==> config.mk <==
export PLATFORM = asap7
export DESIGN_NAME = wb_regfile
export DESIGN_NICKNAME = d
export VERILOG_FILES = /design/src/rtl/wb_regfile.sv
export SDC_FILE = /design/constraint.sdc
export NUM_CORES = 2
export LEC_CHECK = 0
export BUFFER_PORTS_ARGS = -buffer_cell BUFx4_ASAP7_75t_R
export CORE_MARGIN = 1
export CORE_UTILIZATION = 63
export CORNER = BC
export CTS_CLUSTER_DIAMETER = 40
export DETAILED_ROUTE_END_ITERATION = 7
export PLACE_DENSITY = 0.86
export SLEW_MARGIN = 10
export SYNTH_ARGS = -nofsm -noshare
export SYNTH_HDL_FRONTEND = slang
export SYNTH_SLANG_ARGS = --single-unit
==> constraint.sdc <==
# times in ps, capacitances in fF
create_clock -name clk -period 270 [get_ports clk]
set_input_delay 27 -clock clk [delete_from_list [all_inputs] [get_ports clk]]
set_output_delay 27 -clock clk [all_outputs]
set_load 1 [all_outputs]
==> src/rtl/wb_regfile.sv <==
// wb_regfile: write-back select, 2**ADDR_W x DATA_W register file with bypassed reads, commit trace and retire counter
module wb_regfile #(
  parameter int DATA_W = 32,
  parameter int ADDR_W = 5,
  parameter int CNT_W  = 32
) (
  input  logic              clk,
  input  logic              rst,
  input  logic              RegWrite,
  input  logic              MemToReg,
  input  logic [DATA_W-1:0] mem_data,
  input  logic [DATA_W-1:0] alu_out,
  input  logic [ADDR_W-1:0] rd,
  input  logic [ADDR_W-1:0] rs_addr,
  input  logic [ADDR_W-1:0] rt_addr,
  output logic [DATA_W-1:0] rs_data,
  output logic [DATA_W-1:0] rt_data,
  output logic [DATA_W-1:0] wb_data,
  output logic              commit_valid,
  output logic [ADDR_W-1:0] commit_rd,
  output logic [DATA_W-1:0] commit_data,
  output logic [CNT_W-1:0]  retire_cnt
);
  logic [DATA_W-1:0] regs [2**ADDR_W];
  logic              we;
  assign wb_data = MemToReg ? mem_data : alu_out;
  assign we      = RegWrite && (rd != '0);
  // index 0 reads as zero even when it matches rd, so the bypass never exposes a dropped write
  assign rs_data = (rs_addr == '0) ? '0 : (we && rs_addr == rd) ? wb_data : regs[rs_addr];
  assign rt_data = (rt_addr == '0) ? '0 : (we && rt_addr == rd) ? wb_data : regs[rt_addr];
  always_ff @(posedge clk) begin
    if (rst) begin
      for (int i = 0; i < 2**ADDR_W; i++) regs[i] <= '0;
      commit_valid <= 1'b0;
      commit_rd    <= '0;
      commit_data  <= '0;
      retire_cnt   <= '0;
    end else begin
      commit_valid <= we;
      if (we) begin
        regs[rd]    <= wb_data;
        commit_rd   <= rd;
        commit_data <= wb_data;
        retire_cnt  <= retire_cnt + 1'b1;
      end
    end
  end
endmodule

==> results.toml <==
[outcome]
outcome = "finished, violations left"
violations = "hold timing, setup timing"

[power_and_ir_drop]
power_density_nw_per_um2 = 13200
p_clk_frac = 0.363
switching_share = 0.277
p_sw_w = 0.00370
p_leak_nw = 712
pwr-share-seq = 0.452
combPwrFrac = 0.186
ir_drop_v = 0.00996
internal_power_w = 0.00966

[routing]
wl_per_cell_um = 3.69
drc = 0
via_count = 80577
drt_first_pass_iters = 6
drt_iter0_drc = 2870
vias_per_cell = 9.63
ant_nets = 0
totalWireLength_mm = 30.8

[sta]
fmax_mhz = 3100
worstMarginPinSlew_ps = 284
final.setup.worst_slack_ps = -52.9
rsz0062_at_grt = "true"
fin_crit_sh = 1.20
drv_slew = 0
min_period_ps = 323
hold_slack_ps = -0.0913
hold_viol = 1
setup_viol = 64
finClkSkew_ps = 4.28
relSlewSlack = 0.111

[floorplan]
dieWidth_um = 40.4
die_h_um = 40.4
dieArea_um2 = 1630
coreArea_um2 = 1460
start_util = 0.636
fp-row-count = 141
top_level_ports = 249

[placement]
post_dp_cell_area_um2 = 972
portBuffers = 248
gp_congestion = 0.674
dp.cells = 8104
dp_hpwl_mm = 21.2

[min_path]
min_from = "alu_out[19]"
hp-class = "input port to flip-flop"
whs_path_depth = 4
hold_end = "regs[5][19]$_SDFFCE_PN0P_"

[cts]
cts_max_path_buffers = 3
cts_num_sinks = 1062
cts_tree = "built"
insertion_delay_ps = 86
cts.clk_slew.worst_paths_ps = 19
root_buffer = "BUFx8"
h-tree-depth = 2
cts_buffers = 55

[final_layout]
num-nets-final = 8053
nFillCells = 6630
final_cells = 8369
drive_above_1_share = 0.318
postLayoutCellArea_um2 = 1010
n_antenna_cell = 0
post-route-util = 0.695
area_growth_pct = 9.27

[synthesis]
ys_ff_latch = 1062
avgSynthCellArea_um2 = 0.120
netlist_instances = 7696
syn_nets = 7779
synth.cell_area_um2 = 927
yosysUniqueCellTypes = 39
synth_seq_area_share = 0.334
yosysWarnings = 1

[critical_path]
rr_worst_depth = 6
cp.arrival_ps = 296
worstPathMaxFanout = 3
timing.rr.start = "retire_cnt[7]$_SDFFE_PP0P_"
end_kind = "output port"
slowest_stage = "DFFHQNx1"
reg2reg_slack_ps = 24
start_kind = "flip-flop"
required_ps = 243
max_stage_delay_ps = 48
critPathTopFamily = "compound AO/OA/AOI/OAI gates"
crit-reg2reg-capture = "retire_cnt[26]$_SDFFE_PP0P_"
path_buf_inv = 1
cp_common_cell = "OA211x2"
critPathKind = "flip-flop to output port"
path_cells = "NAND2x1 > OA211x2 > OR3x1 > AO33x2 > OA211x2 > AO21x2 > BUFx6f"

[job]
drv_cap = 0

[grt]
grt_max_degree = 137
grt_pass1_wl_mm = 43.0
grt_pass1_vias = 68635
grt.overflow.total = 0
track_usage = 0.217
placed cells by master (no fill, tap or decap), types with 7 or more instances in the layout:
cell / count
XOR2x2: 8
AO33x2: 31
OR2x2: 37
BUFx2: 40
AOI22x1: 31
AO22x1: 8
AO221x1: 80
AO21x1: 339
OR4x1: 69
AO21x2: 13
AOI21x1: 33
NAND2x1: 831
NOR2x2: 11
OR5x1: 13
BUFx16f: 52
OA211x2: 854
INVx1: 662
BUFx4: 180
OR3x1: 1156
XNOR2x2: 14
BUFx24: 10
NOR2x1: 137
XNOR2x1: 7
DFFHQNx1: 1062
AND3x1: 40
BUFx6f: 333
AND2x2: 134
BUFx3: 498
BUFx4f: 58
OAI21x1: 996
BUFx12: 13
INVx3: 12
OA21x2: 220
synthesized netlist by cell type:
library cell  instances  share of area
AND3x2                1        0.00011
BUFx4f               11         0.0014
NOR2x1              137          0.013
XOR2x2                8         0.0014
INVx1               665          0.031
BUFx6f               73          0.011
AND4x2                1        0.00013
OA22x2                1        0.00016
AO33x2               31         0.0049
OA221x2               2        0.00050
DFFHQNx1           1062           0.33
AO21x1              352          0.033
OR4x1                72         0.0079
NOR2x2               11         0.0017
AOI221x1              1        0.00022
OR2x2                37         0.0035
XNOR2x1               7         0.0013
BUFx3                76         0.0072
XNOR2x2              14         0.0024
BUFx2               724          0.057
NAND3x2               1        0.00031
AND4x1                1        0.00011
OAI21x1             996           0.13
AOI22x1              31         0.0049
OR3x1              1156           0.11
AND2x2              134          0.013
AO22x1               11         0.0016
NAND2x1             831          0.078
OA211x2             854           0.11
NOR3x1                2        0.00035
AND3x1               40         0.0038
AO221x1              80          0.013
INVx2                 3        0.00019
AO32x1                2        0.00025
NAND2x2               1        0.00016
OA21x2              220          0.024
OR5x2                 1        0.00014
OR5x1                13         0.0016
AOI21x1              33         0.0042
repair_timing:
item	4_1_cts	5_1_grt
hold endpoints to repair	136	0
hold buffers	36	0
setup buffers	103	23
setup endpoints to repair	64	64
pin swaps	285	146
resized for setup	98	4
cloned	0	0
worst register-to-register path: cells and delay by family (launching register included):
family                    cells  stage delay [ps]
and+or+nand+nor               5              176
DFF                           1               39
xor gates and xnor gates      1               22
power by group through the flow:
stage | registers [W] | logic, W | clock network (W)
6_report | 0.00604 | 0.00248 | 0.00484
3_5_place_dp | 0.00625 | 0.00235 | 0
5_1_grt | 0.00604 | 0.00251 | 0.00493
4_1_cts | 0.00605 | 0.00241 | 0.00477
3_3_place_gp | 0.00625 | 0.00234 | 0
2_1_floorplan | 0.00624 | 0.00169 | 0
worst max-delay path by stage:
stage	from	end	slack [ps]	depth (start not counted)
2_1_floorplan	retire_cnt[5]$_SDFFE_PP0P_	retire_cnt[18]$_SDFFE_PP0P_	34	7
6_report	regs[6][13]$_SDFFCE_PN0P_	rt_data[13]	-53	7
3_5_place_dp	rs_addr[0]	rs_data[7]	-24	10
5_1_grt	regs[6][13]$_SDFFCE_PN0P_	rt_data[13]	-57	7
3_3_place_gp	rs_addr[0]	rs_data[1]	-23	10
4_1_cts	regs[9][13]$_SDFFCE_PN0P_	rt_data[13]	-55	7
through the flow:
stage	worst slack (ps)	total power, W	TNS, ps
after global placement	-22.7	0.00859	-693
after detailed placement	-24.2	0.00860	-734
final	-52.9	0.0134	-2629
after CTS	-54.7	0.0132	-2847
after floorplan	34.1	0.00793	0
after global routing	-57.2	0.0135	-3033
layout make-up:
type                       instances  area (um^2)  area share
clock inverter                    15         1.47     0.00145
inverter                         668         29.3      0.0290
sequential                      1062          310       0.306
timing repair buffer            1101          121       0.119
multi-input combinational       5082          517       0.510
tap                              353         10.3      0.0102
clock buffer                      88         24.4      0.0241
registers in the layout (all words and copies together), names as in the netlist:
signal	flops
commit_rd	5
retire_cnt	32
regs	992
commit_data	32
commit_valid	1
cell families after synthesis:
group                  Yosys count  share of synthesized area
XOR/XNOR                        29                    0.00513
flip-flops                    1062                      0.334
AND/OR/NAND/NOR               2439                      0.233
AO/OA/AOI/OAI                 2614                      0.319
buffers and inverters         1552                      0.109
layer usage:
layer	routed length, um	global-route usage	vias to the layer above
M1	-	-	27279
M2	7530	0.447	41879
M3	14200	0.428	9756
M4	6920	0.111	1533
M6	90	0.000678	16
M7	52	0.00259	-
M5	2080	0.0848	114
No activity file was read; power rests on OpenSTA's default activity.
